Note: the PDK is modified. The flow below ran on IHP SG13G2 with a modified .lib file, in which the cells' delays, pin capacitances and power were randomly rescaled. The results are therefore not those of the original IHP SG13G2. The other PDK files (.lef, .gds, wire RC) are unchanged.

==> src/rtl/lsu_pkg.sv <==
// Shared types and constants for the load/store unit port.
// Holds funct3 codes, memory size codes, FSM states and the latched request.
package lsu_pkg;

    localparam int unsigned XLEN = 32;

    localparam logic [2:0] F3_B  = 3'b000;
    localparam logic [2:0] F3_H  = 3'b001;
    localparam logic [2:0] F3_W  = 3'b010;
    localparam logic [2:0] F3_BU = 3'b100;
    localparam logic [2:0] F3_HU = 3'b101;

    localparam logic [2:0] SZ_B    = 3'b000;
    localparam logic [2:0] SZ_H    = 3'b001;
    localparam logic [2:0] SZ_W    = 3'b010;
    localparam logic [2:0] SZ_IDLE = 3'b011;

    typedef enum logic [1:0] {
        IDLE,
        ACCESS,
        RESP
    } state_t;

    typedef struct packed {
        logic            we;
        logic [2:0]      funct3;
        logic [XLEN-1:0] addr;
        logic [XLEN-1:0] wdata;
        logic            split;
    } lsu_req_t;

    // Access width in bytes; only meaningful for legal funct3 codes.
    function automatic logic [2:0] nbytes_of(input logic [2:0] funct3);
        case (funct3[1:0])
            2'b00:   return 3'd1;
            2'b01:   return 3'd2;
            default: return 3'd4;
        endcase
    endfunction

endpackage

==> src/rtl/lsu_extend.sv <==
// Load-data extension: sign- or zero-extends the assembled load value by funct3.
module lsu_extend
    import lsu_pkg::*;
(
    input  logic [XLEN-1:0] data,
    input  logic [2:0]      funct3,
    output logic [XLEN-1:0] result_c
);

    always_comb begin
        result_c = data;
        case (funct3)
            F3_B:    result_c = {{24{data[7]}}, data[7:0]};
            F3_H:    result_c = {{16{data[15]}}, data[15:0]};
            F3_BU:   result_c = {24'h0, data[7:0]};
            F3_HU:   result_c = {16'h0, data[15:0]};
            default: result_c = data;
        endcase
    end

endmodule

==> src/rtl/lsu_port.sv <==
// Load/store unit port: accepts one core request at a time, drives the data
// memory (splitting misaligned accesses into byte beats) and returns a response pulse.
module lsu_port
    import lsu_pkg::*;
#(
    parameter int unsigned MEM_BYTES        = 4096,
    parameter bit          SPLIT_MISALIGNED = 1'b1
) (
    input  logic            clk,
    input  logic            rstN,
    input  logic            reqValid,
    output logic            reqReady,
    input  logic            reqWe,
    input  logic [2:0]      reqFunct3,
    input  logic [XLEN-1:0] reqAddr,
    input  logic [XLEN-1:0] reqWData,
    output logic            rspValid,
    output logic [XLEN-1:0] rspData,
    output logic            rspErr,
    output logic [XLEN-1:0] memAddr,
    output logic [XLEN-1:0] memWData,
    output logic [2:0]      memSize,
    output logic            memWEn,
    input  logic [XLEN-1:0] memRData
);

    state_t          state_q, state_d;
    lsu_req_t        req_q, req_d;
    logic [1:0]      beat_q, beat_d;
    logic [XLEN-1:0] asm_q, asm_d;
    logic            rsp_valid_d, rsp_err_d;
    logic [XLEN-1:0] rsp_data_d;
    logic [XLEN-1:0] ext_c;

    logic [2:0]      in_nbytes;
    logic [1:0]      in_mask;
    logic            in_f3_ok, in_range_ok, in_aligned, in_err;
    logic [1:0]      last_beat;

    // Incoming request classification, used only at acceptance.
    always_comb begin
        in_nbytes   = nbytes_of(reqFunct3);
        in_mask     = 2'(in_nbytes - 3'd1);
        in_aligned  = (reqAddr[1:0] & in_mask) == 2'b00;
        in_range_ok = ({1'b0, reqAddr} + 33'(in_nbytes) - 33'd1) < 33'(MEM_BYTES);
        case (reqFunct3)
            F3_B, F3_H, F3_W: in_f3_ok = 1'b1;
            F3_BU, F3_HU:     in_f3_ok = !reqWe;
            default:          in_f3_ok = 1'b0;
        endcase
        in_err = !in_f3_ok || !in_range_ok || (!in_aligned && !SPLIT_MISALIGNED);
    end

    assign last_beat = req_q.split ? 2'(nbytes_of(req_q.funct3) - 3'd1) : 2'd0;

    // Load assembly: byte lane per beat when split, full word otherwise.
    always_comb begin
        asm_d = asm_q;
        if (state_q == IDLE) begin
            asm_d = '0;
        end else if (state_q == ACCESS && !req_q.we) begin
            if (req_q.split) begin
                asm_d[{beat_q, 3'b000} +: 8] = memRData[7:0];
            end else begin
                asm_d = memRData;
            end
        end
    end

    lsu_extend u_extend (
        .data     (asm_d),
        .funct3   (req_q.funct3),
        .result_c (ext_c)
    );

    // Next-state, memory port and response decode.
    always_comb begin
        state_d     = state_q;
        req_d       = req_q;
        beat_d      = beat_q;
        rsp_valid_d = 1'b0;
        rsp_err_d   = 1'b0;
        rsp_data_d  = '0;
        reqReady    = 1'b0;
        memAddr     = '0;
        memWData    = '0;
        memSize     = SZ_IDLE;
        memWEn      = 1'b0;

        case (state_q)
            IDLE: begin
                reqReady = 1'b1;
                if (reqValid) begin
                    req_d.we     = reqWe;
                    req_d.funct3 = reqFunct3;
                    req_d.addr   = reqAddr;
                    req_d.wdata  = reqWData;
                    req_d.split  = !in_aligned;
                    beat_d       = 2'd0;
                    if (in_err) begin
                        state_d     = RESP;
                        rsp_valid_d = 1'b1;
                        rsp_err_d   = 1'b1;
                    end else begin
                        state_d = ACCESS;
                    end
                end
            end
            ACCESS: begin
                memWEn = req_q.we;
                if (req_q.split) begin
                    memAddr  = req_q.addr + XLEN'(beat_q);
                    memSize  = SZ_B;
                    memWData = {24'h0, req_q.wdata[{beat_q, 3'b000} +: 8]};
                end else begin
                    memAddr  = req_q.addr;
                    memSize  = {1'b0, req_q.funct3[1:0]};
                    memWData = req_q.wdata;
                end
                if (beat_q == last_beat) begin
                    state_d     = RESP;
                    rsp_valid_d = 1'b1;
                    rsp_data_d  = req_q.we ? '0 : ext_c;
                end else begin
                    beat_d = beat_q + 2'd1;
                end
            end
            RESP: begin
                state_d = IDLE;
            end
            default: begin
                state_d = IDLE;
            end
        endcase
    end

    always_ff @(posedge clk) begin
        if (!rstN) begin
            state_q  <= IDLE;
            req_q    <= '0;
            beat_q   <= 2'd0;
            asm_q    <= '0;
            rspValid <= 1'b0;
            rspErr   <= 1'b0;
            rspData  <= '0;
        end else begin
            state_q  <= state_d;
            req_q    <= req_d;
            beat_q   <= beat_d;
            asm_q    <= asm_d;
            rspValid <= rsp_valid_d;
            rspErr   <= rsp_err_d;
            rspData  <= rsp_data_d;
        end
    end

endmodule

==> config.mk <==
export PLATFORM = ihp-sg13g2
export DESIGN_NAME = lsu_port
export DESIGN_NICKNAME = d
export VERILOG_FILES = /design/src/rtl/lsu_pkg.sv /design/src/rtl/lsu_extend.sv /design/src/rtl/lsu_port.sv
export SDC_FILE = /design/constraint.sdc
export NUM_CORES = 1
export LEC_CHECK = 0
export ABC_CLOCK_PERIOD_IN_PS = 1280
export BUFFER_PORTS_ARGS = -buffer_cell sg13g2_buf_2
export CORE_UTILIZATION = 50
export DETAILED_ROUTE_END_ITERATION = 8
export LIB_FILES = /design/modified/sg13g2_stdcell_typ_1p20V_25C.lib
export PLACE_DENSITY = 0.74
export SYNTH_ARGS = -nofsm -noshare
export SYNTH_HDL_FRONTEND = slang
export SYNTH_HIERARCHICAL = 1
export SYNTH_SLANG_ARGS = --single-unit
==> constraint.sdc <==
create_clock -name clk -period 1.28 [get_ports clk]
set_input_delay 0 -clock clk [delete_from_list [all_inputs] [get_ports clk]]
set_output_delay 0 -clock clk [all_outputs]
set_load 0.01 [all_outputs]
==> ihp-sg13g2_excerpts/config.mk <==
# Excerpt of ihp-sg13g2/config.mk
# The design's config.mk overrides what is set with ?=.
export DONT_USE_CELLS += \
sg13g2_lgcp_1 \
sg13g2_sighold \
sg13g2_slgcp_1 \
sg13g2_dfrbp_2
export MIN_ROUTING_LAYER    ?= Metal2
export MAX_ROUTING_LAYER    ?= Metal5
==> ihp-sg13g2_excerpts/tech.lef <==
# Excerpt of ihp-sg13g2/lef/sg13g2_tech.lef
LAYER Metal2
  TYPE ROUTING ;
  DIRECTION VERTICAL ;
  PITCH 0.48 ;
  WIDTH 0.20 ;
END Metal2
LAYER Metal3
  TYPE ROUTING ;
  DIRECTION HORIZONTAL ;
  PITCH 0.42 ;
  WIDTH 0.20 ;
END Metal3
LAYER Metal4
  TYPE ROUTING ;
  DIRECTION VERTICAL ;
  PITCH 0.48 ;
  WIDTH 0.20 ;
END Metal4
LAYER Metal5
  TYPE ROUTING ;
  DIRECTION HORIZONTAL ;
  PITCH 0.42 ;
  WIDTH 0.20 ;
END Metal5
# Excerpt of ihp-sg13g2/lef/sg13g2_stdcell.lef
SITE CoreSite
  CLASS CORE ;
  SIZE 0.48 BY 3.78 ;
END CoreSite
==> ihp-sg13g2_excerpts/setRC.tcl <==
# Excerpt of ihp-sg13g2/setRC.tcl
# kohm/um and pF/um, for estimates until the routed wires are extracted.
set_layer_rc -layer Metal2 -resistance 2.53519E-03 -capacitance 1.69121E-04
set_layer_rc -layer Metal3 -resistance 1.54329E-03 -capacitance 1.82832E-04
set_layer_rc -layer Metal4 -resistance 6.31424E-04 -capacitance 1.66454E-04
set_layer_rc -layer Metal5 -resistance 6.84051E-04 -capacitance 8.57431E-05
set_wire_rc -signal -resistance 2.07259E-03 -capacitance 1.73072E-04
set_wire_rc -clock -resistance 2.48603E-03 -capacitance 1.44812E-04
==> ihp-sg13g2_excerpts/modified/cells.lib <==
/* modified .lib: these are not the original PDK's values */
/* Excerpt of the modified library that the flow read. Cells: for some kinds of gate, the type with
   the most total area after synthesis (run 1). It also covers part of the worst setup path after
   synthesis (run 1). Delay tables are given for some arcs of that path, cut to the rows and columns
   near its slews and loads. Of an arc's conditions, only those that set its delay on the path are
   kept. Further tables are examples, with their first few index points only. Everything else is
   left out. */
/* /design/modified/sg13g2_stdcell_typ_1p20V_25C.lib (modified) */
library (sg13g2_stdcell_typ_1p20V_25C) {
  delay_model : table_lookup;
  capacitive_load_unit (1,pf);
  leakage_power_unit : "1pW";
  time_unit : "1ns";
  voltage_unit : "1V";
  nom_voltage : 1.2;
  power_lut_template (POWER_7x7ds1) {
    variable_1 : input_transition_time;
    variable_2 : total_output_net_capacitance;
  }
  lu_table_template (TIMING_DELAY_7x7ds1) {
    variable_1 : input_net_transition;
    variable_2 : total_output_net_capacitance;
  }
  power_lut_template (passive_POWER_7x1ds1) {
    variable_1 : input_transition_time;
  }
  cell (sg13g2_a21oi_1) {
    area : 9.072;
    cell_leakage_power : 82.4234;
    pin (Y) {
      direction : "output";
      function : "!((A1*A2)+B1)";
      timing () {
        related_pin : "B1";
        timing_sense : negative_unate;
        timing_type : combinational;
        when : "(A1 * !A2)";
        cell_rise (TIMING_DELAY_7x7ds1) {
          index_1 ("0.0186, 0.0966");
          index_2 ("0.001, 0.0234");
          values ( \
            "0.0345164, 0.138748", \
            "0.0557499, 0.166233" \
          );
        }
      }
      internal_power () {
        related_pin : "B1";
        rise_power (POWER_7x7ds1) {
          index_1 ("0.0186, 0.0966, 0.174");
          index_2 ("0.001, 0.0234, 0.039");
          values ( \
            "0.00359379, 0.00431083, 0.00424468", \
            "0.00349853, 0.00391202, 0.00398898", \
            "0.00374532, 0.00378934, 0.0038847" \
          );
        }
      }
    }
    pin (A1) {
      direction : "input";
      capacitance : 0.00277281;
    }
    pin (A2) {
      direction : "input";
      capacitance : 0.00280553;
    }
    pin (B1) {
      direction : "input";
      capacitance : 0.00264803;
    }
  }
  cell (sg13g2_and2_1) {
    area : 9.072;
    cell_leakage_power : 67.4289;
    pin (X) {
      direction : "output";
      function : "(A*B)";
      timing () {
        related_pin : "A";
        timing_sense : positive_unate;
        timing_type : combinational;
        cell_fall (TIMING_DELAY_7x7ds1) {
          index_1 ("0.0186, 0.0966, 0.174");
          index_2 ("0.001, 0.0234");
          values ( \
            "0.0338283, 0.0673788", \
            "0.0539625, 0.0883494", \
            "0.0665118, 0.10186" \
          );
        }
      }
    }
    pin (A) {
      direction : "input";
      capacitance : 0.00221203;
    }
    pin (B) {
      direction : "input";
      capacitance : 0.00220642;
    }
  }
  cell (sg13g2_buf_1) {
    area : 7.2576;
    cell_leakage_power : 65.087;
    pin (X) {
      direction : "output";
      function : "A";
      timing () {
        related_pin : "A";
        timing_sense : positive_unate;
        timing_type : combinational;
        cell_rise (TIMING_DELAY_7x7ds1) {
          index_1 ("0.0186, 0.0966");
          index_2 ("0.001, 0.0234, 0.039");
          values ( \
            "0.0392637, 0.0910989, 0.125524", \
            "0.0655497, 0.11789, 0.152371" \
          );
        }
      }
    }
    pin (A) {
      direction : "input";
      capacitance : 0.00196915;
    }
  }
  cell (sg13g2_dfrbpq_1) {
    area : 48.9888;
    cell_leakage_power : 326.73;
    pin (Q) {
      direction : "output";
      function : "IQ";
      timing () {
        related_pin : "CLK";
        timing_sense : non_unate;
        timing_type : rising_edge;
        cell_rise (TIMING_DELAY_7x7ds1) {
          index_1 ("0.0186, 0.0966, 0.174");
          index_2 ("0.001, 0.0234");
          values ( \
            "0.118797, 0.168383", \
            "0.147351, 0.197374", \
            "0.16686, 0.21679" \
          );
        }
      }
    }
    pin (CLK) {
      direction : "input";
      capacitance : 0.00240962;
      internal_power () {
        rise_power (passive_POWER_7x1ds1) {
          index_1 ("0.0186, 0.0966");
          values ( \
            "0.0128143, 0.0123662" \
          );
        }
      }
    }
    pin (D) {
      direction : "input";
      capacitance : 0.00123507;
    }
    pin (RESET_B) {
      direction : "input";
      capacitance : 0.00442539;
    }
    ff (IQ,IQN) {
      clear : "RESET_B'";
      clocked_on : "CLK";
      next_state : "D";
    }
  }
  cell (sg13g2_inv_1) {
    area : 5.4432;
    cell_leakage_power : 48.5125;
    pin (Y) {
      direction : "output";
      function : "!(A)";
      timing () {
        related_pin : "A";
        timing_sense : negative_unate;
        timing_type : combinational;
        cell_rise (TIMING_DELAY_7x7ds1) {
          index_1 ("0.0186, 0.0966, 0.174");
          index_2 ("0.001, 0.0234");
          values ( \
            "0.0160405, 0.0662196", \
            "0.0310701, 0.0993556", \
            "0.0385783, 0.125603" \
          );
        }
      }
    }
    pin (A) {
      direction : "input";
      capacitance : 0.00246601;
    }
  }
  cell (sg13g2_mux2_1) {
    area : 18.144;
    cell_leakage_power : 140.413;
    pin (X) {
      direction : "output";
      function : "(!S*A0)+(S*A1)";
      timing () {
        related_pin : "A1";
        timing_sense : positive_unate;
        timing_type : combinational;
        cell_fall (TIMING_DELAY_7x7ds1) {
          index_1 ("0.0186, 0.0966");
          index_2 ("0.001, 0.0234, 0.039");
          values ( \
            "0.0940837, 0.166615, 0.203006", \
            "0.124815, 0.198304, 0.234885" \
          );
        }
      }
    }
    pin (A0) {
      direction : "input";
      capacitance : 0.00233566;
    }
    pin (A1) {
      direction : "input";
      capacitance : 0.00242307;
    }
    pin (S) {
      direction : "input";
      capacitance : 0.00424226;
    }
  }
  cell (sg13g2_nand2_1) {
    area : 7.2576;
    cell_leakage_power : 66.6214;
    pin (Y) {
      direction : "output";
      function : "!(A*B)";
      internal_power () {
        related_pin : "B";
        rise_power (POWER_7x7ds1) {
          index_1 ("0.0186, 0.0966");
          index_2 ("0.001, 0.0234, 0.039");
          values ( \
            "0.00232096, 0.00249651, 0.00246714", \
            "0.00213945, 0.00233454, 0.00234072" \
          );
        }
      }
    }
    pin (A) {
      direction : "input";
      capacitance : 0.00210673;
    }
    pin (B) {
      direction : "input";
      capacitance : 0.00217403;
    }
  }
  cell (sg13g2_nand2b_1) {
    area : 9.072;
    pin (Y) {
      direction : "output";
      function : "!(!A_N*B)";
      timing () {
        related_pin : "A_N";
        timing_sense : positive_unate;
        timing_type : combinational;
        cell_rise (TIMING_DELAY_7x7ds1) {
          index_1 ("0.0186, 0.0966");
          index_2 ("0.001, 0.0234");
          values ( \
            "0.041151, 0.0928748", \
            "0.0674985, 0.119673" \
          );
        }
      }
    }
    pin (A_N) {
      direction : "input";
      capacitance : 0.00163679;
    }
    pin (B) {
      direction : "input";
      capacitance : 0.00220852;
    }
  }
  cell (sg13g2_nor2_1) {
    area : 7.2576;
    cell_leakage_power : 63.0219;
    pin (Y) {
      direction : "output";
      function : "!(A+B)";
      timing () {
        related_pin : "B";
        timing_sense : negative_unate;
        timing_type : combinational;
        cell_fall (TIMING_DELAY_7x7ds1) {
          index_1 ("0.0186, 0.0966, 0.174");
          index_2 ("0.001, 0.0234");
          values ( \
            "0.0168928, 0.0567803", \
            "0.0332613, 0.0922314", \
            "0.0419986, 0.118701" \
          );
        }
      }
    }
    pin (A) {
      direction : "input";
      capacitance : 0.00258458;
    }
    pin (B) {
      direction : "input";
      capacitance : 0.0024812;
    }
  }
  cell (sg13g2_o21ai_1) {
    area : 9.072;
    cell_leakage_power : 79.7832;
    pin (Y) {
      direction : "output";
      function : "!((A1+A2)*B1)";
      timing () {
        related_pin : "A1";
        timing_sense : negative_unate;
        timing_type : combinational;
        cell_rise (TIMING_DELAY_7x7ds1) {
          index_1 ("0.0186, 0.0966, 0.174");
          index_2 ("0.001, 0.0234");
          values ( \
            "0.05481, 0.183374", \
            "0.0781856, 0.209946", \
            "0.0933849, 0.232687" \
          );
        }
      }
    }
    pin (A1) {
      direction : "input";
      capacitance : 0.00340527;
    }
    pin (A2) {
      direction : "input";
      capacitance : 0.00337401;
    }
    pin (B1) {
      direction : "input";
      capacitance : 0.00324173;
    }
  }
  cell (sg13g2_or2_1) {
    area : 9.072;
    cell_leakage_power : 58.5964;
    pin (X) {
      direction : "output";
      function : "(A+B)";
      timing () {
        related_pin : "A";
        timing_sense : positive_unate;
        timing_type : combinational;
        cell_rise (TIMING_DELAY_7x7ds1) {
          index_1 ("0.0186, 0.0966, 0.174");
          index_2 ("0.001, 0.0234");
          values ( \
            "0.0496027, 0.10766", \
            "0.0823068, 0.140825", \
            "0.103397, 0.16268" \
          );
        }
      }
    }
    pin (A) {
      direction : "input";
      capacitance : 0.00202437;
    }
    pin (B) {
      direction : "input";
      capacitance : 0.00188364;
    }
  }
  cell (sg13g2_tiehi) {
    area : 7.2576;
    cell_leakage_power : 37.743;
    pin (L_HI) {
      direction : "output";
      function : "1";
    }
  }
  cell (sg13g2_xor2_1) {
    area : 14.5152;
    cell_leakage_power : 118.283;
    pin (X) {
      direction : "output";
      function : "(A^B)";
      timing () {
        related_pin : "A";
        timing_sense : non_unate;
        timing_type : combinational;
        cell_rise (TIMING_DELAY_7x7ds1) {
          index_1 ("0.0186, 0.0966");
          index_2 ("0.001, 0.0234");
          values ( \
            "0.0481555, 0.156347", \
            "0.0716185, 0.183489" \
          );
        }
      }
    }
    pin (A) {
      direction : "input";
      capacitance : 0.00517074;
    }
    pin (B) {
      direction : "input";
      capacitance : 0.00462205;
    }
  }
}
# results with the modified .lib
Word level (Yosys, flattened, before mapping):

Cells that the tools add are included.
Widths: inputs -> output; s select.

* add/subtract/negate cells: 7
* magnitude comparators: 1
* equal/unequal tests: 14
* shift operators: 3
* multiplexer cells: 28
* bitwise operators: 4
* reduce and logical (&&, ||, !) cells: 21

Operator list (count)
* $mux 32: 7
* $pmux 32 s4: 1
* $add 32x3->33: 1
* $lt 33x13->1 const B: 1
* $sub 33x1->33 const B: 1
* $add 32x2->32: 1
* $bwmux 32: 1
* $shift 8x7->32 const A: 1
* $shiftx 32x6->8: 1
* $shiftx 8x7->32: 1
* $mux 2: 8
* $eq 3x3->1 const B: 4
* $pmux 2 s2: 3
* $logic_not 2->1: 4
* $neg 5->7: 1
* $eq 2x1->1 const B: 3
* $eq 3x1->1 const B: 2
* $logic_not 3->1: 2
* $pmux 3 s2: 1
* $reduce_and 2->1: 3
* $logic_not 1->1: 5
* $mux 1: 5
* $ne 2x2->1 const B: 2
* $pmux 1 s2: 2
* other kinds (14): 17

* bits in registers: 139
* bits of input ports: 103
* word-level logic and storage cells: 89

Depth between registers and ports, before layout:

Gate-level depths: netlist (run 1).

* depth in word-level cells: 10
* depth in mapped cells: 14

By module:

Netlist (run 1), hierarchy kept.

Modules (own cells, without submodules)
* lsu_port: instances 1, cells each 1130, area each 15902.2 um2, seq. area each 6809.4 um2
* lsu_extend: instances 1, cells each 57, area each 669.5 um2, seq. area each 0.0 um2

Worst setup path after synthesis (run 1):

No wires, ideal clock.

* path type: register -> register
* start: reg beat_q[1]
* end: reg rspData[16]
* arrival time: 1071 ps
* path slack: 122 ps
* cell stages (with the launch flop): 15
* path buffers: 6
* period minus slack after synthesis: 1158 ps
* cell sequence: dfrbpq_1 > buf_8 > buf_2 > nand2b_1 > a21o_1 > buf_1 > buf_1 > a21oi_1 > a21oi_1 > nor2_1 > mux2_1 > buf_4 > buf_8 > a21o_1 > and2_1

* longest elaborated chain between the ends: 7
* elaborated cells between the ends (all ways): 11
* those cells by class: add/sub: 1; eq/ne: 1; shift: 2; mux: 5; bitwise: 1; reduce/logical: 1

Ends and longest elaborated chain
* start, declared: RTL line lsu_port.sv:29 `logic [1:0] beat_q, beat_d;`
* start signal, assigned: RTL line lsu_port.sv:149 `beat_q <= beat_d;`
* $neg 5->7 (*): RTL line lsu_port.sv:63 `asm_d[{beat_q, 3'b000} +: 8] = memRData[7:0];`
* $shiftx 8x7->32 or $shift 8x7->32 (tied branches): RTL line lsu_port.sv:63
* $bwmux 32 (*): RTL line lsu_port.sv:63
* $mux 32 (*): RTL line lsu_port.sv:62 `if (req_q.split) begin`
* $mux 32 (*): RTL line lsu_port.sv:61 `end else if (state_q == ACCESS && !req_q.we) begin`
* $mux 32 (*): RTL line lsu_port.sv:59 `if (state_q == IDLE) begin`
* named net asm_d[15]: RTL line lsu_port.sv:30 `logic [XLEN-1:0] asm_q, asm_d;`
* $pmux 32 s4 (*): RTL line lsu_extend.sv:12 `case (funct3)`
* named net ext_c[16]: RTL line lsu_port.sv:33 `logic [XLEN-1:0] ext_c;`
* end signal, assigned: RTL line lsu_port.sv:153 `rspData <= rsp_data_d;`
* end, declared: RTL line lsu_port.sv:18 `output logic [XLEN-1:0] rspData,`

Mark *: on every way through the listed nets, which the timed path passes. The rest lies on a longest branch.
A chain may end at the register's enable or synchronous reset.

Worst setup path in the final report (run 1):

* start: reg beat_q[0]
* end: out memAddr[29]

* longest elaborated chain between the ends: 3

Ends and longest elaborated chain
* $add 32x2->32: RTL line lsu_port.sv:112 `memAddr = req_q.addr + XLEN'(beat_q);`
* $mux 32: RTL line lsu_port.sv:111 `if (req_q.split) begin`
* $mux 32: RTL line lsu_port.sv:90 `case (state_q)`
* end, declared: RTL line lsu_port.sv:20 `output logic [XLEN-1:0] memAddr,`

Every way passes these cells.

The excerpt's cells in the synthesized netlist (run 1):

Instances and area
* dfrbpq_1: count 139, area 6809.4 um2
* nand2_1: count 200, area 1451.5 um2
* a21oi_1: count 112, area 1016.1 um2
* and2_1: count 101, area 916.3 um2
* nor2_1: count 103, area 747.5 um2
* buf_1: count 89, area 645.9 um2
* mux2_1: count 24, area 435.5 um2
* o21ai_1: count 42, area 381.0 um2
* nand2b_1: count 37, area 335.7 um2
* xor2_1: count 21, area 304.8 um2
* inv_1: count 23, area 125.2 um2
* or2_1: count 6, area 54.4 um2
* tiehi: count 1, area 7.3 um2
* types not in the excerpt (23): count 289, area 3341.1 um2
* all cells: count 1187, area 16571.7 um2

Cell delays on the worst setup path before layout (run 1):

No wires, ideal clock.

* path type: register -> register
* clock arrival at the launching flip-flop: 0.0000 ns

Arc by arc
* dfrbpq_1: pins CLK -> Q, transitions rise -> rise, input slew 0.0000 ns, load 0.0076 pF, arc delay 0.1265 ns, arrival at the output 0.1265 ns
* buf_8: pins A -> X, transitions rise -> rise, input slew 0.0322 ns, load 0.0144 pF, arc delay 0.0535 ns, arrival at the output 0.1800 ns
* buf_2: pins A -> X, transitions rise -> rise, input slew 0.0170 ns, load 0.0313 pF, arc delay 0.0803 ns, arrival at the output 0.2603 ns
* nand2b_1: pins A_N -> Y, transitions rise -> rise, input slew 0.0584 ns, load 0.0046 pF, arc delay 0.0630 ns, arrival at the output 0.3234 ns
* a21o_1: pins A2 -> X, transitions rise -> rise, input slew 0.0339 ns, load 0.0020 pF, arc delay 0.0736 ns, arrival at the output 0.3970 ns
* buf_1: pins A -> X, transitions rise -> rise, input slew 0.0195 ns, load 0.0183 pF, arc delay 0.0796 ns, arrival at the output 0.4765 ns
* buf_1: pins A -> X, transitions rise -> rise, input slew 0.0658 ns, load 0.0282 pF, arc delay 0.1179 ns, arrival at the output 0.5944 ns
* a21oi_1: pins B1 -> Y, transitions rise -> fall, input slew 0.0974 ns, load 0.0026 pF, arc delay 0.0387 ns, arrival at the output 0.6331 ns
* a21oi_1: pins B1 -> Y, transitions fall -> rise, input slew 0.0309 ns, load 0.0051 pF, arc delay 0.0570 ns, arrival at the output 0.6901 ns
* nor2_1: pins B -> Y, transitions rise -> fall, input slew 0.0568 ns, load 0.0047 pF, arc delay 0.0330 ns, arrival at the output 0.7231 ns
* mux2_1: pins A1 -> X, transitions fall -> fall, input slew 0.0300 ns, load 0.0031 pF, arc delay 0.1053 ns, arrival at the output 0.8285 ns
* buf_4: pins A -> X, transitions fall -> fall, input slew 0.0350 ns, load 0.0226 pF, arc delay 0.0674 ns, arrival at the output 0.8959 ns
* buf_8: pins A -> X, transitions fall -> fall, input slew 0.0257 ns, load 0.0254 pF, arc delay 0.0593 ns, arrival at the output 0.9552 ns
* a21o_1: pins A2 -> X, transitions fall -> fall, input slew 0.0200 ns, load 0.0022 pF, arc delay 0.0816 ns, arrival at the output 1.0368 ns
* and2_1: pins A -> X, transitions fall -> fall, input slew 0.0197 ns, load 0.0012 pF, arc delay 0.0345 ns, arrival at the output 1.0712 ns

* arrival time: 1.0712 ns
* data required time: 1.1932 ns
* path slack: 0.1219 ns

# results with the modified .lib
==> impl_metrics.toml, run 1 <==
[status]
status = "complete, but fails checks"
violations = "max-fanout violations, negative setup slack"

[floorplanning]
core-area_sq_um = 32200
tapCellCount = 0
boundaryPins = 206
die_area_sq_um = 47100
num_rows = 47
die_w_um = 217
die_h_um = 217
start_util_pct = 51.4

[synth]
ys_seq_elements = 139
yosys_warnings = 4
synth_flop_cell = "dfrbpq_1"
synth_cells = 1187
synth.distinct_cells = 36
syn_area_per_cell_sq_um = 14.0
seq_area_frac_synth_pct = 41.1
syn_area_sq_um = 16600

[sta]
finalClockSkew_ns = 0.00910
drv_fanout = 1
holdWs_ns = 0.0233
post-route-min-period_ns = 1.33
rsz0062_at_grt = "yes"
layout_setup_ws_ns = -0.0527
final.setup.tns_ns = -0.154
tightest_slew_ns = 0.249
fmax_mhz = 750
final-hold-violation-count = 0
period_share_pct = 104
relSlewSlack_pct = 90.1
setup_viol = 8
slew_violations = 0

[global_route]
overflow = 0
grt.total_usage_pct = 11.4
grt_max_degree = 17
grt_pass1_vias = 9504
antenna_found_initial = 0
grt_pass1_wl_um = 64000

[clock_tree]
htreeDepth = 5
cts_made_buffers = 49
cts_root_buffer = "buf_8"
clk_pin_slew_ns = 0.02
cts_tree = "built"
cts_buffer_depth = 3
cts_sinks = 139
clk_latency_ns = 0.27

[worst_setup_path]
criticalPathCategory = "flop to primary output"
end_kind = "primary output"
path_buf_inv = 2
critPathRequiredTime_ns = 1.28
r2r_cells = 10
r2r_slack_ns = 0.10
crit_start = "beat_q[0]$_SDFFE_PN0P_"
cp_top_family = "simple AND/OR/NAND/NOR gates"
crit_path_cell_trace = "nand2_2 > o21ai_1 > nand4_1 > nor4_2 > buf_2 > and4_1 > and2_2 > nand4_1 > xor2_1 > nor2_2 > buf_2"
cp.arrival_ns = 1.33
timing.rr.end = "rspData[15]$_SDFF_PP0_"
cp_slowest_cell = "nand4_1"
reg2reg_from = "beat_q[0]$_SDFFE_PN0P_"
crit_path_max_incr_delay_ns = 0.14
start_kind = "flop"
crit_fanout = 4

[job]
cap_violations = 0

[placement]
port-buffer-count = 204
gp_congestion = 0.558
place_ws_ns = 0.0134
dp_hpwl_um = 31000

[layout]
regArea_sq_um = 6820
multi_input_area_sq_um = 8520
num-fill-cells = 1548
areaGrowthSynthToFinish_pct = 37.4
drive_gt1_share_pct = 17.5
layout_common_cells = "buf_2 (216), nand2_1 (198), buf_1 (144)"
final_common_cell = "buf_2"
nNetsFinal = 1816
diodes = 0

[power]
swShare_pct = 14.4
irDropWorstVdd_v = 0.0112
clkPwrFrac_pct = 41.1
internal-power_mw = 11.9
p_sw_mw = 2.00
combinationalPowerShare_pct = 7.9
seqPwrFrac_pct = 51.0
power_mw = 13.9
p_per_area_nw_per_um2 = 610
p_leak_nw = 481

[min_path]
hp-class = "input pin to flop"
hold_path_depth = 4
worstHoldStart = "reqValid"
hold_end = "req_q[56]$_SDFFE_PN0P_"

[routing]
wl_um = 41600
wl_per_cell_um = 24.1
avgViaCountPerCell = 5.62
drc = 0
vias = 9684
first_pass_iters = 4
ant_nets = 0
drt-initial-drc-count = 580
[through the flow]
| stage | instances | util [%] | cell area, sq um |
|---|---|---|---|
| after floorplan | 1325 | - | 17600 |
| after global placement | 1538 | 59.7 | 19200 |
| after detailed placement | 1538 | 59.7 | 19200 |
| after CTS | 1715 | 70.2 | 22600 |
| after global routing | 1722 | 70.6 | 22800 |
| final | 1722 | 70.6 | 22800 |
[kinds of logic (layout without fill, tap and decap cells)]
logic type / Yosys count / count (layout) / synth area share [%]
XOR/XNOR: 36 / 36 / 3.15
buffers and inverters: 151 / 548 / 7.95
other: 2 / 140 / 0.0876
flip-flops: 139 / 139 / 41.1
AO/OA/AOI/OAI: 216 / 216 / 13.0
AND/OR/NAND/NOR: 619 / 619 / 32.1
multiplexers: 24 / 24 / 2.63
[power by group through the flow]
| stage | logic [mW] | registers [mW] | clock network [mW] |
|---|---|---|---|
| final | 1.10 | 7.08 | 5.71 |
| after global placement | 0.833 | 7.12 | 0 |
| after floorplan | 0.579 | 7.09 | 0 |
| after global routing | 1.20 | 7.09 | 5.97 |
| after detailed placement | 0.843 | 7.12 | 0 |
| after CTS | 1.07 | 7.08 | 5.73 |
[worst max path at each step]
| stage | end | depth (start not counted) |
|---|---|---|
| global placement | state_q[0]$_SDFFE_PN0P_ | 10 |
| finish | memAddr[29] | 11 |
| floorplan | rspData[16]$_SDFF_PP0_ | 14 |
| detailed placement | state_q[0]$_SDFFE_PN0P_ | 10 |
| global route | memAddr[29] | 11 |
| CTS | memAddr[29] | 11 |
[flip-flops by register name, indices dropped and copies added, names as in the netlist]
name      cells
req_q        69
asm_q        32
rspData      32
beat_q        2
state_q       2
rspErr        1
rspValid      1
[cell type report]
| cell class | instances | share of cell area [%] |
|---|---|---|
| Multi-Input combinational cell | 895 | 37.4 |
| Timing Repair Buffer | 465 | 20.8 |
| Clock buffer | 49 | 6.61 |
| Tie cell | 140 | 4.46 |
| Sequential cell | 139 | 29.9 |
| Clock inverter | 11 | 0.263 |
| Inverter | 23 | 0.550 |
[synthesized netlist by cell type (22+ instances only)]
master	count	area (sq um)
nand2b_1	37	336
nand2_1	200	1450
nor3_1	37	336
and2_1	101	916
nand3_1	53	481
a21o_1	24	305
a21oi_1	112	1020
dfrbpq_1	139	6810
nor2_1	103	748
buf_1	89	646
a22oi_1	26	282
mux2_1	24	435
o21ai_1	42	381
inv_1	23	125
buf_2	22	200
[layer usage]
metal   vias to the layer above  track usage [%]  wire [um]
Metal2                     4403             30.3      22500
Metal5                        -                0         26
Metal1                     4993                -          -
Metal4                        4            0.167       1900
Metal3                      284             16.7      17100
[worst min-delay path: stages]
cell	delay, ns
buf_2	0.04
nand2_1	0.12
nand2_1	0.06
a21oi_1	0.04
[timing repair]
item                                   CTS  global route
resized for setup                       10            19
setup buffers                           13             7
endpoints found under the hold margin  113             0
setup endpoints to repair               19            39
pin swaps                               11             6
hold buffers                           104             0
Note: power is estimated with default switching activity, not from simulation.
==> run 2: changes to the inputs <==
- CORE_ASPECT_RATIO: default -> 1.75
- CORE_UTILIZATION: 50 -> 55
- PLACE_DENSITY: 0.74 -> 0.81
# results with the modified .lib
==> impl_metrics.toml, run 2 (synthesized netlist as in run 1, its figures left out) <==
[sta]
post-route-min-period_ns = 1.35
fmax_mhz = 739
relSlewSlack_pct = 90.8
period_share_pct = 106
setup_viol = 8
tightest_slew_ns = 0.230
final-hold-violation-count = 0
slew_violations = 0
drv_fanout = 1
finalClockSkew_ns = 0.0118
final.setup.tns_ns = -0.270
holdWs_ns = 0.00818
layout_setup_ws_ns = -0.0737
rsz0062_at_grt = "yes"

[worst_setup_path]
criticalPathCategory = "flop to primary output"
start_kind = "flop"
cp.arrival_ns = 1.35
critPathRequiredTime_ns = 1.28
crit_fanout = 3
end_kind = "primary output"

[layout]
regArea_sq_um = 6820
drive_gt1_share_pct = 17.3
final_common_cell = "buf_2"
layout_common_cells = "buf_2 (217), nand2_1 (199), buf_1 (145)"
diodes = 0
num-fill-cells = 1236
largest_reg_flops = 69
nNetsFinal = 1816
multi_input_area_sq_um = 8520
areaGrowthSynthToFinish_pct = 37.2
reg_top3 = "req_q: 69 flops, asm_q: 32 flops, rspData: 32 flops"
max_flop_register = "req_q"

[floorplanning]
die_area_sq_um = 44000
die_w_um = 166
core-area_sq_um = 29600
boundaryPins = 206
num_rows = 60
start_util_pct = 56.0
die_h_um = 265
tapCellCount = 0

[routing]
avgViaCountPerCell = 5.98
wl_um = 45000
vias = 10300
drt-initial-drc-count = 805
wl_per_cell_um = 26.1
drc = 0
first_pass_iters = 5
ant_nets = 0

[clock_tree]
cts_root_buffer = "buf_8"
htreeDepth = 5
clk_pin_slew_ns = 0.02
clk_latency_ns = 0.26
cts_made_buffers = 49
cts_buffer_depth = 3
cts_sinks = 139
cts_tree = "built"

[placement]
gp_congestion = 0.595
place_ws_ns = 0.0831
dp_hpwl_um = 31800
port-buffer-count = 204

[global_route]
grt.total_usage_pct = 13.5
antenna_found_initial = 0
grt_max_degree = 17
grt_pass1_vias = 9619
grt_pass1_wl_um = 67500
overflow = 0

[power]
p_per_area_nw_per_um2 = 615
irDropWorstVdd_v = 0.00970
power_mw = 14.0
p_leak_nw = 388

[job]
cap_violations = 0

[status]
violations = "max-fanout violations, negative setup slack"
status = "complete, but fails checks"

[min_path]
hp-class = "input pin to flop"
[run 2: cell count changes in the layout (fill, tap and decap cells not counted), sizes merged]
cell,change
buf,+1
dlygate4sd3,-1
[run 2: cell type report]
class | count | share of cell area, %
clock buffer | 49 | 6.61
inverter | 23 | 0.550
sequential | 139 | 30.0
tie | 140 | 4.47
timing repair buffer | 465 | 20.7
clock inverter | 11 | 0.263
multi-input combinational | 895 | 37.5
[run 2: path summary, 6_finish.rpt]
check                               from                     end  slack [ns]  cells past startpoint
setup / recovery  req_q[33]$_SDFFE_PN0P_             memAddr[31]       -0.07                     11
hold / removal                  reqValid     rspValid$_SDFF_PN0_       0.008                      4
setup reg to reg  beat_q[1]$_SDFFE_PN0P_  rspData[31]$_SDFF_PP0_        0.06                     11
hold reg to reg   req_q[63]$_SDFFE_PN0P_  req_q[63]$_SDFFE_PN0P_        0.22                      2
[run 2: critical path, stage by stage, from the launching register on]
cell      delay, ns
dfrbpq_2       0.14
nand2_2        0.05
o21ai_1        0.11
nand4_1        0.14
nor4_2         0.09
buf_2          0.10
and4_1         0.10
nand3_1        0.12
nor2_1         0.08
xnor2_1        0.08
nor2_1         0.03
buf_2          0.07
[run 2: timing repair]
action                                  4_1_cts  5_1_grt
setup buffers                                 9       11
hold endpoints to repair                    115        0
endpoints found under the setup margin       19       51
pin swaps                                    14       10
resized for setup                             7       20
hold buffers                                103        0
[run 2: layer usage]
metal   global-route usage, %  up-vias  wire (um)
Metal4                   1.92        8       4960
Metal2                   38.9     4653      23800
Metal1                      -     5002          -
Metal5                      0        -         29
Metal3                   16.4      638      16300
[run 2: where the power goes]
| part | internal [mW] | total [mW] | switching, mW |
|---|---|---|---|
| combinational | 0.599 | 1.12 | 0.519 |
| clock | 4.27 | 5.77 | 1.50 |
| sequential | 7.02 | 7.09 | 0.0705 |
| total | 11.9 | 14.0 | 2.09 |
[run 2: per-stage QoR]
stage	cell area [sq um]	utilization, %	std cells
6_report	22700	76.8	1722
5_1_grt	22700	76.8	1722
4_1_cts	22600	76.3	1713
3_5_place_dp	19300	65.0	1541
3_3_place_gp	19300	65.0	1541
2_1_floorplan	17600	-	1325
==> run 3: changes to the inputs <==
- CORE_MARGIN: default -> 24
- SKIP_LAST_GASP: default -> 1
# results with the modified .lib
==> impl_metrics.toml, run 3 (synthesized netlist as in run 1, its figures left out) <==
[status]
status = "complete, but fails checks"
violations = "max-fanout violations, negative setup slack"

[layout]
diodes = 0
layout_common_cells = "buf_2 (218), nand2_1 (196), buf_1 (142)"
areaGrowthSynthToFinish_pct = 37.0
final_common_cell = "buf_2"
largest_reg_flops = 69
reg_top3 = "req_q: 69 flops, asm_q: 32 flops, rspData: 32 flops"
num-fill-cells = 1239
max_flop_register = "req_q"
nNetsFinal = 1813
drive_gt1_share_pct = 17.6

[global_route]
grt_max_degree = 17
grt_pass1_vias = 9646
grt.total_usage_pct = 12.4
overflow = 0
antenna_found_initial = 0
grt_pass1_wl_um = 69600

[clock_tree]
cts_buffer_depth = 3
cts_sinks = 139
clk_pin_slew_ns = 0.02
htreeDepth = 5
clk_latency_ns = 0.26
cts_tree = "built"
cts_made_buffers = 49
cts_root_buffer = "buf_8"

[placement]
port-buffer-count = 204
dp_hpwl_um = 33500
gp_congestion = 0.587

[power]
irDropWorstVdd_v = 0.0149
power_mw = 14.0
p_per_area_nw_per_um2 = 614
p_leak_nw = 396

[floorplanning]
die_w_um = 179
boundaryPins = 206
die_area_sq_um = 49800
die_h_um = 278
core-area_sq_um = 29700
start_util_pct = 55.8
tapCellCount = 0
num_rows = 60

[routing]
drc = 0
wl_per_cell_um = 27.3
wl_um = 46900
drt-initial-drc-count = 1064
vias = 10400
ant_nets = 0
avgViaCountPerCell = 6.06
first_pass_iters = 5

[worst_setup_path]
end_kind = "primary output"
r2r_cells = 10
crit_fanout = 4
criticalPathCategory = "flop to primary output"
r2r_slack_ns = 0.09
reg2reg_from = "beat_q[0]$_SDFFE_PN0P_"
start_kind = "flop"
timing.rr.end = "rspData[16]$_SDFF_PP0_"
critPathRequiredTime_ns = 1.28
cp.arrival_ns = 1.30

[sta]
tightest_slew_ns = 0.254
fmax_mhz = 768
layout_setup_ws_ns = -0.0213
period_share_pct = 102
holdWs_ns = 0.0134
relSlewSlack_pct = 89.9
drv_fanout = 1
final-hold-violation-count = 0
finalClockSkew_ns = 0.00696
post-route-min-period_ns = 1.30
slew_violations = 0
rsz0062_at_grt = "yes"
setup_viol = 4

[min_path]
hold_end = "req_q[0]$_SDFFE_PN0P_"
hp-class = "input pin to flop"
hold_path_depth = 4
worstHoldStart = "reqValid"

[job]
cap_violations = 0
-- run 3: changes by cell type in the layout (fill, tap and decap cells not counted), moves of 3 or more --
cell           change
nor4_1             +3
nor4_2             -3
nand2_1            -3
buf_1              -3
nand2_2            +3
dlygate4sd3_1      -3
-- run 3: report_power, final --
| part | internal, mW | switching [mW] | total [mW] |
|---|---|---|---|
| sequential | 7.02 | 0.0677 | 7.09 |
| combinational | 0.593 | 0.518 | 1.11 |
| clock | 4.27 | 1.49 | 5.75 |
| total | 11.9 | 2.07 | 14.0 |
-- run 3: how the worst max path moves through the flow --
stage	end	slack, ns	startpoint
after floorplan	rspData[16]$_SDFF_PP0_	0.12	beat_q[1]$_SDFFE_PN0P_
after global placement	rspData[24]$_SDFF_PP0_	0.07	beat_q[1]$_SDFFE_PN0P_
after detailed placement	rspData[28]$_SDFF_PP0_	0.06	beat_q[1]$_SDFFE_PN0P_
after CTS	memAddr[29]	-0.02	req_q[40]$_SDFFE_PN0P_
after global routing	memAddr[29]	-0.16	beat_q[0]$_SDFFE_PN0P_
final	memAddr[29]	-0.02	beat_q[0]$_SDFFE_PN0P_
-- run 3: layout make-up --
type | count | area (sq um) | share of cell area (%)
Clock buffer | 49 | 1500 | 6.63
Clock inverter | 11 | 59.9 | 0.264
Inverter | 23 | 125 | 0.551
Multi-Input combinational cell | 895 | 8490 | 37.4
Sequential cell | 139 | 6820 | 30.0
Tie cell | 140 | 1020 | 4.48
Timing Repair Buffer | 462 | 4690 | 20.7
-- run 3: worst max-delay path, stage by stage (launching register included) --
cell and delay, ns:
dfrbpq_1 0.13, nand2_2 0.04, o21ai_1 0.10, nand4_1 0.13
nor4_2 0.08, buf_2 0.09, and4_1 0.10, and2_2 0.07
nand4_1 0.08, xor2_1 0.10, nor2_2 0.04, buf_2 0.07
-- run 3: per-layer routing --
| layer | wire length [um] | vias up | GRT usage (%) |
|---|---|---|---|
| Metal2 | 24800 | 4756 | 34.8 |
| Metal5 | 20 | - | 0 |
| Metal3 | 16500 | 648 | 14.8 |
| Metal4 | 5620 | 8 | 2.61 |
| Metal1 | - | 4997 | - |
-- run 3: timing repair --
action	4_1_cts	5_1_grt
gates cloned	0	0
resized for setup	10	23
setup buffers	9	9
hold endpoints to repair	108	0
hold buffers	100	0
pin swaps	8	10
endpoints found under the setup margin	17	46
-- run 3: metrics by stage --
stage | std cells | setup WS, ns | area (sq um) | TNS (ns) | utilization (%)
after global placement | 1542 | 0.0728 | 19300 | 0 | 64.8
after detailed placement | 1542 | 0.0569 | 19300 | 0 | 64.8
after CTS | 1711 | -0.0171 | 22600 | -0.0450 | 75.9
after global routing | 1719 | -0.158 | 22700 | -2.04 | 76.4
after floorplan | 1325 | 0.122 | 17600 | 0 | -
final | 1719 | -0.0213 | 22700 | -0.0506 | 76.4
